[src/rtl/cb_rd_seq.sv]
// Cache-bank port-A read sequencer: issues len address beats per command and delivers a
// select/beat-index tag aligned with the bank's read data RD_LAT cycles later.
module cb_rd_seq #(
  parameter int unsigned L               = 4,
  parameter int unsigned CB_AW           = 10,
  parameter int unsigned SEQ_CNT_DW      = 5,
  parameter int unsigned CB_DOUTA_SEL_DW = 5,
  parameter int unsigned RD_LAT          = 1
) (
  input  logic                       clk,
  input  logic                       sys_rst,
  input  logic                       cmd_valid,
  output logic                       cmd_ready,
  input  logic [2:0]                 cmd_dst,
  input  logic [1:0]                 cmd_dir,
  input  logic [CB_AW-1:0]           cmd_base,
  input  logic [SEQ_CNT_DW-1:0]      cmd_len,
  input  logic                       cmd_dec,
  input  logic                       abort,
  output logic                       CB_ena,
  output logic [CB_AW-1:0]           CB_addra,
  output logic [CB_DOUTA_SEL_DW-1:0] CB_douta_sel,
  output logic [SEQ_CNT_DW-1:0]      seq_cnt_out,
  output logic                       busy,
  output logic                       done
);

  if (RD_LAT < 1 || RD_LAT > 3 || L < 1) begin : g_bad_param
    $error("cb_rd_seq: RD_LAT must be 1..3 and L nonzero");
  end

  typedef enum logic [1:0] {StIdle, StIssue, StDrain} state_e;

  localparam logic [1:0] DrainLast = (RD_LAT > 1) ? 2'(RD_LAT - 2) : 2'd0;

  state_e                state_q;
  logic [2:0]            dst_q;
  logic [1:0]            dir_q;
  logic [SEQ_CNT_DW-1:0] len_q;
  logic                  dec_q;
  logic [SEQ_CNT_DW-1:0] cnt_q;
  logic [1:0]            drain_q;
  logic                  noop_q;
  logic                  noop_done_q;
  logic                  last_beat;

  logic [CB_DOUTA_SEL_DW-1:0] sel_pipe_q [RD_LAT];
  logic [SEQ_CNT_DW-1:0]      cnt_pipe_q [RD_LAT];
  logic [RD_LAT-1:0]          last_pipe_q;

  function automatic logic dst_legal(logic [2:0] d);
    return d inside {3'b001, 3'b010, 3'b011, 3'b100, 3'b111};
  endfunction

  assign last_beat = (cnt_q == len_q - 1'b1);

  always_ff @(posedge clk or posedge sys_rst) begin
    if (sys_rst) begin
      state_q  <= StIdle;
      dst_q    <= '0;
      dir_q    <= '0;
      len_q    <= '0;
      dec_q    <= 1'b0;
      cnt_q    <= '0;
      drain_q  <= '0;
      noop_q   <= 1'b0;
      CB_ena   <= 1'b0;
      CB_addra <= '0;
    end else if (abort) begin
      // Cancel wins over everything, including a command offered in the same cycle.
      state_q <= StIdle;
      CB_ena  <= 1'b0;
      noop_q  <= 1'b0;
    end else begin
      noop_q <= 1'b0;
      unique case (state_q)
        StIdle: begin
          if (cmd_valid) begin
            dst_q <= cmd_dst;
            dir_q <= cmd_dir;
            len_q <= cmd_len;
            dec_q <= cmd_dec;
            cnt_q <= '0;
            if (cmd_len != '0 && dst_legal(cmd_dst)) begin
              state_q  <= StIssue;
              CB_ena   <= 1'b1;
              CB_addra <= cmd_base;
            end else begin
              noop_q <= 1'b1;
            end
          end
        end
        StIssue: begin
          if (last_beat) begin
            CB_ena <= 1'b0;
            if (RD_LAT > 1) begin
              state_q <= StDrain;
              drain_q <= '0;
            end else begin
              state_q <= StIdle;
            end
          end else begin
            cnt_q    <= cnt_q + 1'b1;
            CB_addra <= dec_q ? CB_addra - 1'b1 : CB_addra + 1'b1;
          end
        end
        StDrain: begin
          if (drain_q == DrainLast) begin
            state_q <= StIdle;
          end else begin
            drain_q <= drain_q + 2'd1;
          end
        end
        default: state_q <= StIdle;
      endcase
    end
  end

  // Tag pipeline mirrors the bank read latency; empty slots carry zeros.
  always_ff @(posedge clk or posedge sys_rst) begin
    if (sys_rst) begin
      for (int i = 0; i < RD_LAT; i++) begin
        sel_pipe_q[i] <= '0;
        cnt_pipe_q[i] <= '0;
      end
      last_pipe_q <= '0;
      noop_done_q <= 1'b0;
    end else if (abort) begin
      for (int i = 0; i < RD_LAT; i++) begin
        sel_pipe_q[i] <= '0;
        cnt_pipe_q[i] <= '0;
      end
      last_pipe_q <= '0;
      noop_done_q <= 1'b0;
    end else begin
      sel_pipe_q[0]  <= CB_ena ? CB_DOUTA_SEL_DW'({dst_q, dir_q}) : '0;
      cnt_pipe_q[0]  <= CB_ena ? cnt_q : '0;
      last_pipe_q[0] <= CB_ena & last_beat;
      for (int i = 1; i < RD_LAT; i++) begin
        sel_pipe_q[i]  <= sel_pipe_q[i-1];
        cnt_pipe_q[i]  <= cnt_pipe_q[i-1];
        last_pipe_q[i] <= last_pipe_q[i-1];
      end
      noop_done_q <= noop_q;
    end
  end

  assign cmd_ready    = (state_q == StIdle);
  assign busy         = ~cmd_ready;
  assign CB_douta_sel = sel_pipe_q[RD_LAT-1];
  assign seq_cnt_out  = cnt_pipe_q[RD_LAT-1];
  assign done         = last_pipe_q[RD_LAT-1] | noop_done_q;

endmodule

[config.mk]
export PLATFORM = ihp-sg13g2
export DESIGN_NAME = cb_rd_seq
export DESIGN_NICKNAME = d
export VERILOG_FILES = /design/src/rtl/cb_rd_seq.sv
export SDC_FILE = /design/constraint.sdc
export NUM_CORES = 1
export LEC_CHECK = 0
export BUFFER_PORTS_ARGS = -buffer_cell sg13g2_buf_2
export CORE_ASPECT_RATIO = 0.7
export CORE_MARGIN = 20
export CORE_UTILIZATION = 43
export CTS_CLUSTER_SIZE = 4
export DETAILED_ROUTE_END_ITERATION = 6
export PLACE_DENSITY = 0.71
export SYNTH_ARGS = -nofsm -noshare
export SYNTH_HDL_FRONTEND = slang
export SYNTH_SLANG_ARGS = --single-unit
[constraint.sdc]
create_clock -name clk -period 1.39 [get_ports clk]
set_input_delay 0.139 -clock clk [delete_from_list [all_inputs] [get_ports clk]]
set_output_delay 0.139 -clock clk [all_outputs]
set_load 0.005 [all_outputs]
Word level (Yosys, flattened, before mapping):

Index checks and enable logic that the tools add are counted.

* bits in registers: 44
* input port bits: 25
* output and inout bits: 24
* word-level logic and storage cells: 81

* add/sub/neg operators: 5
* equality and inequality tests: 15
* mux-type cells: 29
* bitwise operators: 5
* reduce and logical (&&, ||, !) cells: 13

Operators by type and width (count)
* 10-bit 2-to-1 mux: 4
* 5-bit 2-to-1 mux: 6
* 10-bit case mux with 2 select lines: 1
* 4-bit AND reduction: 3
* 10-bit by 1-bit adder with 10-bit output, second input constant: 1
* 1-bit 2-to-1 mux: 10
* 2-bit 2-to-1 mux: 5
* 5-bit case mux with 2 select lines: 1
* 5-bit nonzero test: 2
* 10-bit by 1-bit subtractor with 10-bit output, second input constant: 1
* 3-bit by 2-bit equality test with 1-bit output, second input constant: 2
* 3-bit equality test, second input constant: 2
* 3-bit inequality test, second input constant: 2
* 2-bit case mux with 3 select lines: 1
* 3-bit AND reduction: 2
* 5-bit by 1-bit adder with 5-bit output, second input constant: 1
* 5-bit equality test: 1
* 5-bit AND reduction: 1
* 5-bit by 1-bit subtractor with 5-bit output, second input constant: 1
* 2-bit zero test: 2
* 2-bit inequality test, second input constant: 2
* 3-bit by 1-bit equality test with 1-bit output, second input constant: 1
* 3-bit by 1-bit inequality test with 1-bit output, second input constant: 1
* 3-bit by 2-bit inequality test with 1-bit output, second input constant: 1
* other kinds (11): 13

Longest topological paths before layout:

Gate-level depths: netlist of run 1.

* word-level depth: 7
* depth in mapped cells: 8
* depth with buffers taken out: 6

Worst setup path after synthesis of run 1:

No wires, ideal clock.

* path kind: reg2reg
* start point: reg cnt_q[2]
* end point: reg CB_addra[0]
* setup time: 119 ps
* arrival: 1109 ps
* data required time: 1271 ps
* setup slack: 162 ps
* cell stages (with the launch flop): 8
* path buffers: 2
* period minus slack after synthesis: 1228 ps
* path through: dfrbpq_1 > xor2_1 > nor2_1 > a221oi_1 > a221oi_1 > buf_4 > buf_16 > a21o_1

* longest elaborated chain between the ends: 3

Ends and longest elaborated chain
* from (decl): RTL line 41 `logic [SEQ_CNT_DW-1:0] cnt_q;`
* from (signal assigned): RTL line 103 `cnt_q <= cnt_q + 1'b1;`
* 5-bit equality test: RTL line 55 `assign last_beat = (cnt_q == len_q - 1'b1);`
* 2-bit inequality test (no source line)
* 5-bit AND reduction (no source line)
* to (signal assigned): RTL line 87 `CB_addra <= cmd_base;`
* to (signal assigned): RTL line 104 `CB_addra <= dec_q ? CB_addra - 1'b1 : CB_addra + 1'b1;`
* to (decl): RTL line 21 `output logic [CB_AW-1:0] CB_addra,`

Every way passes these cells.
A chain may end at the register's enable or synchronous reset.

Final worst setup path of run 1:

* start point: reg len_q[2]
* end point: reg cnt_q[4]

* longest elaborated chain between the ends: 4

Ends and longest elaborated chain
* from (decl): RTL line 39 `logic [SEQ_CNT_DW-1:0] len_q;`
* from (signal assigned): RTL line 81 `len_q <= cmd_len;`
* 5-bit by 1-bit subtractor with 5-bit output: RTL line 55
* 5-bit equality test: RTL line 55
* 2-bit inequality test (no source line)
* 4-bit AND reduction (no source line)

Every way passes these cells.

==> impl_metrics.ini, run 1 <==
[flow_run]
maxCapViolations = 0

[final_layout]
drive_gt1_frac = 0.2117
post-route-cell-area_um2 = 4716
diodes = 0
nets = 353
final_util = 0.5460
syn2layout_area_growth_pct = 19.00

[sta]
max_freq_ghz = 0.7605
layout_worst_path_cycle_share = 0.9460
worst_slew_pin_slew_ns = 0.2345
setup_ws_ns = 0.07510
drv_fanout = 0
relSlewSlack = 0.9065
tns_ns = 0
layout_min_cycle_time_ns = 1.315
skew_ns = 0.009044
hold_viol = 0
drv_slew = 0
setup_viol = 0

[detailed_routing]
wl_metal3_um = 4126
finalWirelength_um = 8050
drtIter0Drc = 64
avgViaCountPerCell = 6.077
drt-metal2-wl_um = 3810
drcViolationCount = 0
first_pass_iters = 4
top_layer = Metal4
antenna_left = 0
wl_metal4_um = 112
vias = 1981
wl_per_cell_um = 24.69

[synthesis]
yosysUniqueCellTypes = 33
ys_warn_count = 1
synth_top_area_cell = dfrbpq_1
ys_seq_elements = 40
netlist_top_cells_area = dfrbpq_1 49%, mux2_1 6.0%, o21ai_1 5.5%
synth_nets = 263
synth_cells = 238
syn-cell-area_um2 = 3963
postSynthAreaPerCell_um2 = 16.65
synth_top_area_share = 0.4945
ys_seq_area_frac = 0.4945

[critical_path]
crit_path_end_kind = register
reg2reg_from = len_q[2]$_DFFE_PP0P_
cp.arrival_ns = 1.42
critPathLaunch = len_q[2]$_DFFE_PP0P_
r2r_cells = 8
reg2reg_slack_ns = 0.08
cp-endpoint = cnt_q[4]$_DFFE_PP0P_
crit_required_ns = 1.50
timing.rr.end = cnt_q[4]$_DFFE_PP0P_
crit_fanout = 4
critPathLaunchType = register
crit_type = register to register

[die]
tap_cells = 0
std_cell_rows = 20
die_y_um = 120.3
placeableCoreArea_um2 = 8637
io_pins = 49
die-area_um2 = 18620
fp.dieW_um = 154.7
start_util = 0.4588

[place]
dpl_cell_area_um2 = 4525
gp_congestion = 0.5246
placement.io_buffers = 48
dp_hpwl_um = 6373
pre_cts_slack_ns = 0.05344

[clock_tree]
cts-buffers-inserted = 9
numClockSinks = 40
clockBufferDepth = 2
clk_latency_ns = 0.23
path_clk_slew_ns = 0.05
cts_tree = done
htree_levels = 3
cts-root-buf = buf_4

[power]
finalPower_mw = 4.419
powerDensity_nw_per_um2 = 937.2
ir_drop_uv = 10200
p_leak_nw = 265.7

[global_routing]
grt_overflow_total = 0
grt_pass1_vias = 2073
antenna_found_initial = 0
grtUsageTotal = 0.06120
grt_first_pass_wirelength_um = 12780
grt_max_degree = 9

[outcome]
status = finished, final reports clean

[min_path]
hold_class = input pin to register
final cells by class:
| cell class | count | area, um^2 |
|---|---|---|
| clock buffer | 9 | 130.6 |
| fill | 502 | 3921 |
| inverter | 12 | 67.13 |
| multi-input combinational | 174 | 1798 |
| sequential | 40 | 1961 |
| timing repair buffer | 91 | 758.4 |
worst min path at each step:
stage / start / endpoint / slack, ns / cells after the start
2_1_floorplan: abort / noop_done_q$_DFF_PP0_ / 0.19 / 1
3_3_place_gp: noop_q$_DFF_PP0_ / noop_done_q$_DFF_PP0_ / 0.25 / 1
3_5_place_dp: noop_q$_DFF_PP0_ / noop_done_q$_DFF_PP0_ / 0.25 / 1
4_1_cts: abort / noop_done_q$_DFF_PP0_ / 0.09 / 2
5_1_grt: cmd_dir[0] / dir_q[0]$_DFFE_PP0P_ / 0.08 / 2
6_report: abort / noop_done_q$_DFF_PP0_ / 0.1 / 2
routing by layer:
metal	vias to the layer above	global-route usage
Metal1	1053	-
Metal2	893	0.1335
Metal3	35	0.1134
Metal4	0	0
Metal5	-	0
critical path: stages (launching register included):
cell and delay, ns:
dfrbpq_2 0.21, xor2_1 0.18, nor2_1 0.06, a221oi_1 0.16, buf_2 0.14, buf_1 0.09
a22oi_1 0.12, or4_1 0.19, nand4_1 0.05
synthesized netlist by cell type:
library cell   n
and2_1        14
nor4_2         1
nand3b_1       2
and4_1         2
or3_1          2
nand2b_1       5
buf_16         1
nand3_1        7
nand4_1        4
xnor2_1        1
a21oi_1        9
or2_1          2
a221oi_1       6
buf_2          1
nor4_1         3
buf_4          1
and3_1         3
xor2_1         2
nand2_1       10
a21o_2         1
nor2b_1        3
a21o_1         5
a22oi_1        8
inv_1         12
dfrbpq_1      40
mux2_1        13
buf_1          8
o21ai_1       24
nand2_2        1
buf_8          1
nor2_1        26
nor3_1        19
or4_1          1
registers in the layout, indices dropped and copies added (netlist names):
name / cells
last_pipe_q: 1
dir_q: 2
CB_addra: 10
seq_cnt_out: 5
len_q: 5
noop_done_q: 1
dst_q: 3
CB_douta_sel: 5
cnt_q: 5
noop_q: 1
dec_q: 1
CB_ena: 1
what timing repair did:
item                       CTS  global route
resized for setup            0             7
setup endpoints to repair    0            12
hold buffers                 0             0
setup buffers                0             5
cells by family (layout without fill, tap and decap cells):
| family | count (synthesis) | count (layout) | share of synthesized area |
|---|---|---|---|
| compound gates | 53 | 53 | 0.1391 |
| xor+xnor | 3 | 3 | 0.01099 |
| buf+inv | 24 | 112 | 0.05449 |
| flops | 40 | 40 | 0.4945 |
| mux | 13 | 13 | 0.05953 |
| simple gates | 105 | 105 | 0.2413 |
stage by stage:
stage | hold slack [ns] | cells
6_report | 0.09606 | 326
2_1_floorplan | 0.1918 | 238
3_5_place_dp | 0.2481 | 312
5_1_grt | 0.07869 | 326
4_1_cts | 0.08797 | 321
3_3_place_gp | 0.2493 | 312
report_power, final:
part           switching [mW]  internal [mW]  total (mW)
Sequential              0.274           2.15        2.42
Clock                   0.250          0.237       0.487
Combinational           0.796          0.711        1.51
cells in the final DEF (no fill, tap or decap), types with 6 or more instances in the layout:
master / netlist / layout
a21oi_1: 9 / 9
a221oi_1: 6 / 6
o21ai_1: 24 / 24
inv_1: 12 / 11
nor2_1: 26 / 26
mux2_1: 13 / 13
nand3_1: 7 / 7
nand2_1: 10 / 10
dfrbpq_1: 40 / 39
nor3_1: 19 / 19
buf_4: 1 / 9
buf_1: 8 / 37
buf_2: 1 / 54
and2_1: 14 / 14
a22oi_1: 8 / 8
Note: power is estimated with default switching activity, not from simulation.
==> inputs of run 2 (changes only) <==
--- a/config.mk
+++ b/config.mk
@@ -5,6 +5,7 @@
 export SDC_FILE = /design/constraint.sdc
 export NUM_CORES = 1
 export LEC_CHECK = 0
+export ABC_AREA = 1
 export BUFFER_PORTS_ARGS = -buffer_cell sg13g2_buf_2
 export CORE_ASPECT_RATIO = 0.7
 export CORE_MARGIN = 20
==> run 2 against run 1 <==
Effect of this change:
- total power down 29%
- via count down 9.5%
- hold slack lost 0.024 ns
- largest power group unchanged
==> impl_metrics.ini, run 2 <==
[detailed_routing]
drcViolationCount = 0
wl_metal4_um = 70
vias = 1792
wl_per_cell_um = 21.56
first_pass_iters = 4
drtIter0Drc = 62
wl_metal3_um = 3384
drt-metal2-wl_um = 3705
antenna_left = 0
finalWirelength_um = 7159
avgViaCountPerCell = 5.398

[clock_tree]
htree_levels = 3
cts_tree = done
clockBufferDepth = 2
path_clk_slew_ns = 0.04
cts-root-buf = buf_4
numClockSinks = 40
cts-buffers-inserted = 9
clk_latency_ns = 0.22

[critical_path]
crit_type = register to register
crit_required_ns = 1.49
cp.arrival_ns = 1.41
crit_fanout = 5
path_buf_inv = 3
crit_family = simple AND/OR/NAND/NOR gates
crit_chain = nor3_2 -> inv_2 -> nor2_2 -> a21oi_2 -> nand2_1 -> o21ai_1 -> nand4_1 -> nand2_2 -> inv_2 -> nand2_2 -> nor2b_2 -> buf_2 -> o21ai_1 -> o21ai_1
timing.rr.end = CB_addra[4]$_DFFE_PP0P_
reg2reg_slack_ns = 0.07
max_stage_delay_ns = 0.20
r2r_cells = 14
reg2reg_from = len_q[0]$_DFFE_PP0P_
cp_common_cell = o21ai_1
critPathSlowestCell = dfrbpq_2
critPathLaunchType = register
crit_path_end_kind = register

[final_layout]
largest_reg_flops = 10
top_register = CB_addra
syn2layout_area_growth_pct = 19.45
drive_gt1_frac = 0.2801
final_cell_mix = 50 x buf_2, 35 x dfrbpq_1, 31 x buf_1, 30 x inv_1, 29 x nand2_1
diodes = 0
final_common_cell = buf_2
nets = 359

[die]
die-area_um2 = 18290
fp.dieW_um = 153.3
std_cell_rows = 20
placeableCoreArea_um2 = 8528
die_y_um = 119.3
tap_cells = 0
start_util = 0.4530
io_pins = 49

[synthesis]
ys.flop_type = dfrbpq_1
ys_warn_count = 1
synth_top_area_share = 0.5073
ys_seq_area_frac = 0.5073
yosysUniqueCellTypes = 29
synth.most_common_cell = dfrbpq_1
synth_nets = 274
synth_cells = 249
syn-cell-area_um2 = 3863
netlist_top_cells_area = dfrbpq_1 51%, o21ai_1 6.3%, nand2_1 6.2%
synth_top_area_cell = dfrbpq_1
ys_seq_elements = 40
postSynthAreaPerCell_um2 = 15.51
synthTopCellsByCount = 40 x dfrbpq_1, 33 x nand2_1, 31 x inv_1

[sta]
max_freq_ghz = 0.7588
setup_viol = 0
relSlewSlack = 0.9010
layout_min_cycle_time_ns = 1.318
tns_ns = 0
skew_ns = 0.007293
worst_slew_pin_slew_ns = 0.2482
hold_viol = 0
drv_fanout = 0
setup_ws_ns = 0.07205
whs_ns = 0.07187
grt_setup_unrepaired = true
layout_worst_path_cycle_share = 0.9482
drv_slew = 0

[global_routing]
grt_pass1_vias = 1934
grtUsageTotal = 0.05420
antenna_found_initial = 0
grt_overflow_total = 0
grt_first_pass_wirelength_um = 11320
grt_max_degree = 9

[place]
pre_cts_slack_ns = 0.03181
placement.io_buffers = 48
dp_hpwl_um = 5483
gp_congestion = 0.4958

[min_path]
min_to = noop_done_q$_DFF_PP0_
hold_class = input pin to register
hp-start = abort
min_path_cells = 2

[power]
ir_drop_uv = 12890
finalPower_mw = 3.133
p_leak_nw = 266.9
powerDensity_nw_per_um2 = 679.0

[outcome]
status = finished, final reports clean

[flow_run]
maxCapViolations = 0
## run 2: metal layers
| layer | vias up | part of all wire | global-route usage |
|---|---|---|---|
| Metal2 | 782 | 0.52 | 0.1230 |
| Metal3 | 13 | 0.47 | 0.09684 |
| Metal1 | 997 | - | - |
| Metal4 | 0 | 0.0098 | 0 |
| Metal5 | - | 0 | 0 |
## run 2: kinds of logic after synthesis
logic type                Yosys count  synth area share
and+or+nand+nor                    98            0.2151
AOI/OAI and AO/OA                  53            0.1371
buffers and inverters              42           0.07656
DFF                                40            0.5073
xor gates and xnor gates           12           0.04509
muxes                               4           0.01879
## run 2: cell type report
class	instances	area (um^2)
Timing Repair Buffer	82	693.1
Sequential cell	40	1969
Inverter	34	196.0
Clock buffer	9	130.6
Fill cell	496	3914
Multi-Input combinational cell	167	1626
## run 2: report_power, final
| group | total, mW | switching [mW] | internal, mW |
|---|---|---|---|
| Clock | 0.483 | 0.246 | 0.237 |
| Combinational | 0.770 | 0.408 | 0.363 |
| Sequential | 1.88 | 0.106 | 1.77 |
| Total | 3.13 | 0.759 | 2.37 |
## run 2: repair_timing
action	in CTS	in global routing
resized for setup	0	11
setup buffers	0	14
hold buffers	0	0
endpoints found under the setup margin	0	13
## run 2: worst max path at each step
stage,startpoint,end,slack [ns],cells after the start
finish,len_q[0]$_DFFE_PP0P_,CB_addra[4]$_DFFE_PP0P_,0.07,14
global route,dec_q$_DFFE_PP0P_,CB_addra[9]$_DFFE_PP0P_,-0.05,14
CTS,len_q[0]$_DFFE_PP0P_,CB_addra[0]$_DFFE_PP0P_,0.008,14
detailed placement,len_q[4]$_DFFE_PP0P_,CB_addra[0]$_DFFE_PP0P_,0.03,12
global placement,dec_q$_DFFE_PP0P_,CB_addra[8]$_DFFE_PP0P_,0.08,13
floorplan,cnt_q[4]$_DFFE_PP0P_,CB_addra[3]$_DFFE_PP0P_,0.18,12
## run 2: stage by stage
stage                     instance area, um^2    util  cells
after floorplan                          3863       -    249
after global placement                   4351  0.5102    309
after detailed placement                 4351  0.5102    309
after CTS                                4482  0.5255    318
after global routing                     4614  0.5411    332
final                                    4614  0.5411    332
==> inputs of run 3 (changes only) <==
--- a/config.mk
+++ b/config.mk
@@ -7,11 +7,11 @@
 export LEC_CHECK = 0
 export ABC_AREA = 1
 export BUFFER_PORTS_ARGS = -buffer_cell sg13g2_buf_2
-export CORE_ASPECT_RATIO = 0.7
 export CORE_MARGIN = 20
 export CORE_UTILIZATION = 43
 export CTS_CLUSTER_SIZE = 4
 export DETAILED_ROUTE_END_ITERATION = 6
+export GPL_TIMING_DRIVEN = 0
 export PLACE_DENSITY = 0.71
 export SYNTH_ARGS = -nofsm -noshare
 export SYNTH_HDL_FRONTEND = slang
==> run 3 against run 2 <==
Effect of this change:
- die area down 0.66%
- via count up 4.5%
- critical path depth increased by 2
- largest cell class unchanged
- utilization increased by 2.8 points
- first-iteration DRC count down 9.7%
- sequential power barely moved
- clock power grew 1%
- fmax decreased by 1.6%
- sequential share of layout area decreased by 2.4 points
==> impl_metrics.ini, run 3 (synthesis results as in run 2) <==
[sta]
hold_viol = 0
setup_ws_ns = 0.05052
setup_viol = 0
worst_slew_pin_slew_ns = 0.2504
grt_setup_unrepaired = true
relSlewSlack = 0.9001
layout_min_cycle_time_ns = 1.339
skew_ns = 0.007542
max_freq_ghz = 0.7466
drv_slew = 0
drv_fanout = 0
layout_worst_path_cycle_share = 0.9637

[detailed_routing]
vias = 1873
wl_per_cell_um = 22.13
drtIter0Drc = 56
drcViolationCount = 0
finalWirelength_um = 7592
antenna_left = 0
avgViaCountPerCell = 5.461
first_pass_iters = 4

[place]
dp_hpwl_um = 5676
gp_congestion = 0.4975
pre_cts_slack_ns = -0.2159
placement.io_buffers = 48
numPlacedInstances = 312

[critical_path]
crit_type = register to register
critPathLaunchType = register
r2r_cells = 16
crit_family = simple AND/OR/NAND/NOR gates
cp.arrival_ns = 1.45
crit_path_end_kind = register
reg2reg_from = dec_q$_DFFE_PP0P_
reg2reg_slack_ns = 0.05
timing.rr.end = CB_addra[9]$_DFFE_PP0P_
crit_required_ns = 1.51
path_buf_inv = 3
max_stage_delay_ns = 0.19
crit_fanout = 8
critPathSlowestCell = dfrbpq_1
cp_common_cell = nand2_1
crit_chain = buf_8 -> buf_16 -> inv_4 -> nand2_2 -> a21oi_2 -> nand2_2 -> nand4_1 -> nand2_2 -> nand3_1 -> nand2_1 -> nand3_1 -> nand2_1 -> nand2_1 -> nand3_1 -> nand2_1 -> nand2_1

[global_routing]
grt_max_degree = 9
grtUsageTotal = 0.05849
grt_first_pass_wirelength_um = 11490
antenna_found_initial = 0
grt_overflow_total = 0
grt_pass1_vias = 1907

[die]
fp.dieW_um = 134.8
die-area_um2 = 18170
tap_cells = 0
start_util = 0.4503
placeableCoreArea_um2 = 8578
io_pins = 49
std_cell_rows = 24
die_y_um = 134.8

[outcome]
status = finished, final reports clean

[final_layout]
multiInputGateArea_um2 = 1649
fillers = 497
diodes = 0
seq_area_um2 = 1967
final_common_cell = buf_2
drive_gt1_frac = 0.3120
top_register = CB_addra
nets = 370
largest_reg_flops = 10
final_cell_mix = 52 x buf_2, 36 x dfrbpq_1, 33 x buf_1, 30 x inv_1, 27 x o21ai_1
final_util = 0.5687
stdcell_count = 343
syn2layout_area_growth_pct = 26.30

[clock_tree]
cts-root-buf = buf_4
numClockSinks = 40
cts-buffers-inserted = 9
clockBufferDepth = 2
htree_levels = 3
cts_tree = done
cts_hold_buf = 0
clk_latency_ns = 0.23
path_clk_slew_ns = 0.04

[min_path]
hold_class = input pin to register
min_path_cells = 3
min_to = dir_q[1]$_DFFE_PP0P_
hp-start = cmd_dir[1]

[flow_run]
maxCapViolations = 0

[power]
finalPower_mw = 3.228
powerDensity_nw_per_um2 = 661.7
p_leak_nw = 256.3
ir_drop_uv = 5123
==> run 3: cell types whose count changed in the layout (fill, tap and decap cells not counted), sizes merged <==
cell,delta
buf,+11
==> run 3: final cells by class <==
class                      instances  area share
inverter                          34     0.04240
sequential                        40      0.4031
buffer                             8     0.02083
multi-input combinational        167      0.3380
clock buffer                       9     0.02678
timing repair buffer              85      0.1688
==> run 3: what timing repair did <==
item / CTS / global route
resized for setup: 12 / 22
pin swaps: 3 / 12
setup endpoints to repair: 9 / 12
setup buffers: 12 / 14
==> run 3: worst max-delay path by stage <==
stage | startpoint | end | slack [ns] | cells past startpoint
finish | dec_q$_DFFE_PP0P_ | CB_addra[9]$_DFFE_PP0P_ | 0.05 | 16
global route | dec_q$_DFFE_PP0P_ | CB_addra[9]$_DFFE_PP0P_ | -0.07 | 16
floorplan | cnt_q[4]$_DFFE_PP0P_ | CB_addra[3]$_DFFE_PP0P_ | 0.18 | 12
global placement | cnt_q[4]$_DFFE_PP0P_ | CB_addra[9]$_DFFE_PP0P_ | 0.003 | 13
CTS | cnt_q[4]$_DFFE_PP0P_ | last_pipe_q$_DFF_PP0_ | -0.004 | 14
detailed placement | cnt_q[4]$_DFFE_PP0P_ | CB_addra[1]$_DFFE_PP0P_ | -0.22 | 13
==> run 3: report_power, final <==
part | total (mW) | switching (mW) | internal (mW)
clock | 0.489 | 0.252 | 0.237
sequential | 1.88 | 0.107 | 1.77
combinational | 0.862 | 0.432 | 0.430
total | 3.23 | 0.790 | 2.44
==> run 3: layer usage <==
metal / GRT usage / wire length (um)
Metal5: 0 / 1
Metal4: 0 / 191
Metal3: 0.09641 / 3365
Metal2: 0.1431 / 4033
==> run 3: through the flow <==
stage	hold slack, ns	setup TNS, ns	area [um^2]
3_3_place_gp	0.2515	0	4298
6_report	0.07586	0	4879
5_1_grt	0.05267	-0.3244	4879
4_1_cts	0.05639	-0.004075	4679
3_5_place_dp	0.2550	-1.405	4407
2_1_floorplan	0.1918	0	3863
==> run 3: worst reg2reg max path, stage by stage (launching register included) <==
cell,delay (ns)
dfrbpq_1,0.19
buf_8,0.08
buf_16,0.07
inv_4,0.03
nand2_2,0.04
a21oi_2,0.07
nand2_2,0.05
nand4_1,0.13
nand2_2,0.06
nand3_1,0.09
nand2_1,0.07
nand3_1,0.09
nand2_1,0.05
nand2_1,0.06
nand3_1,0.06
nand2_1,0.06
nand2_1,0.03
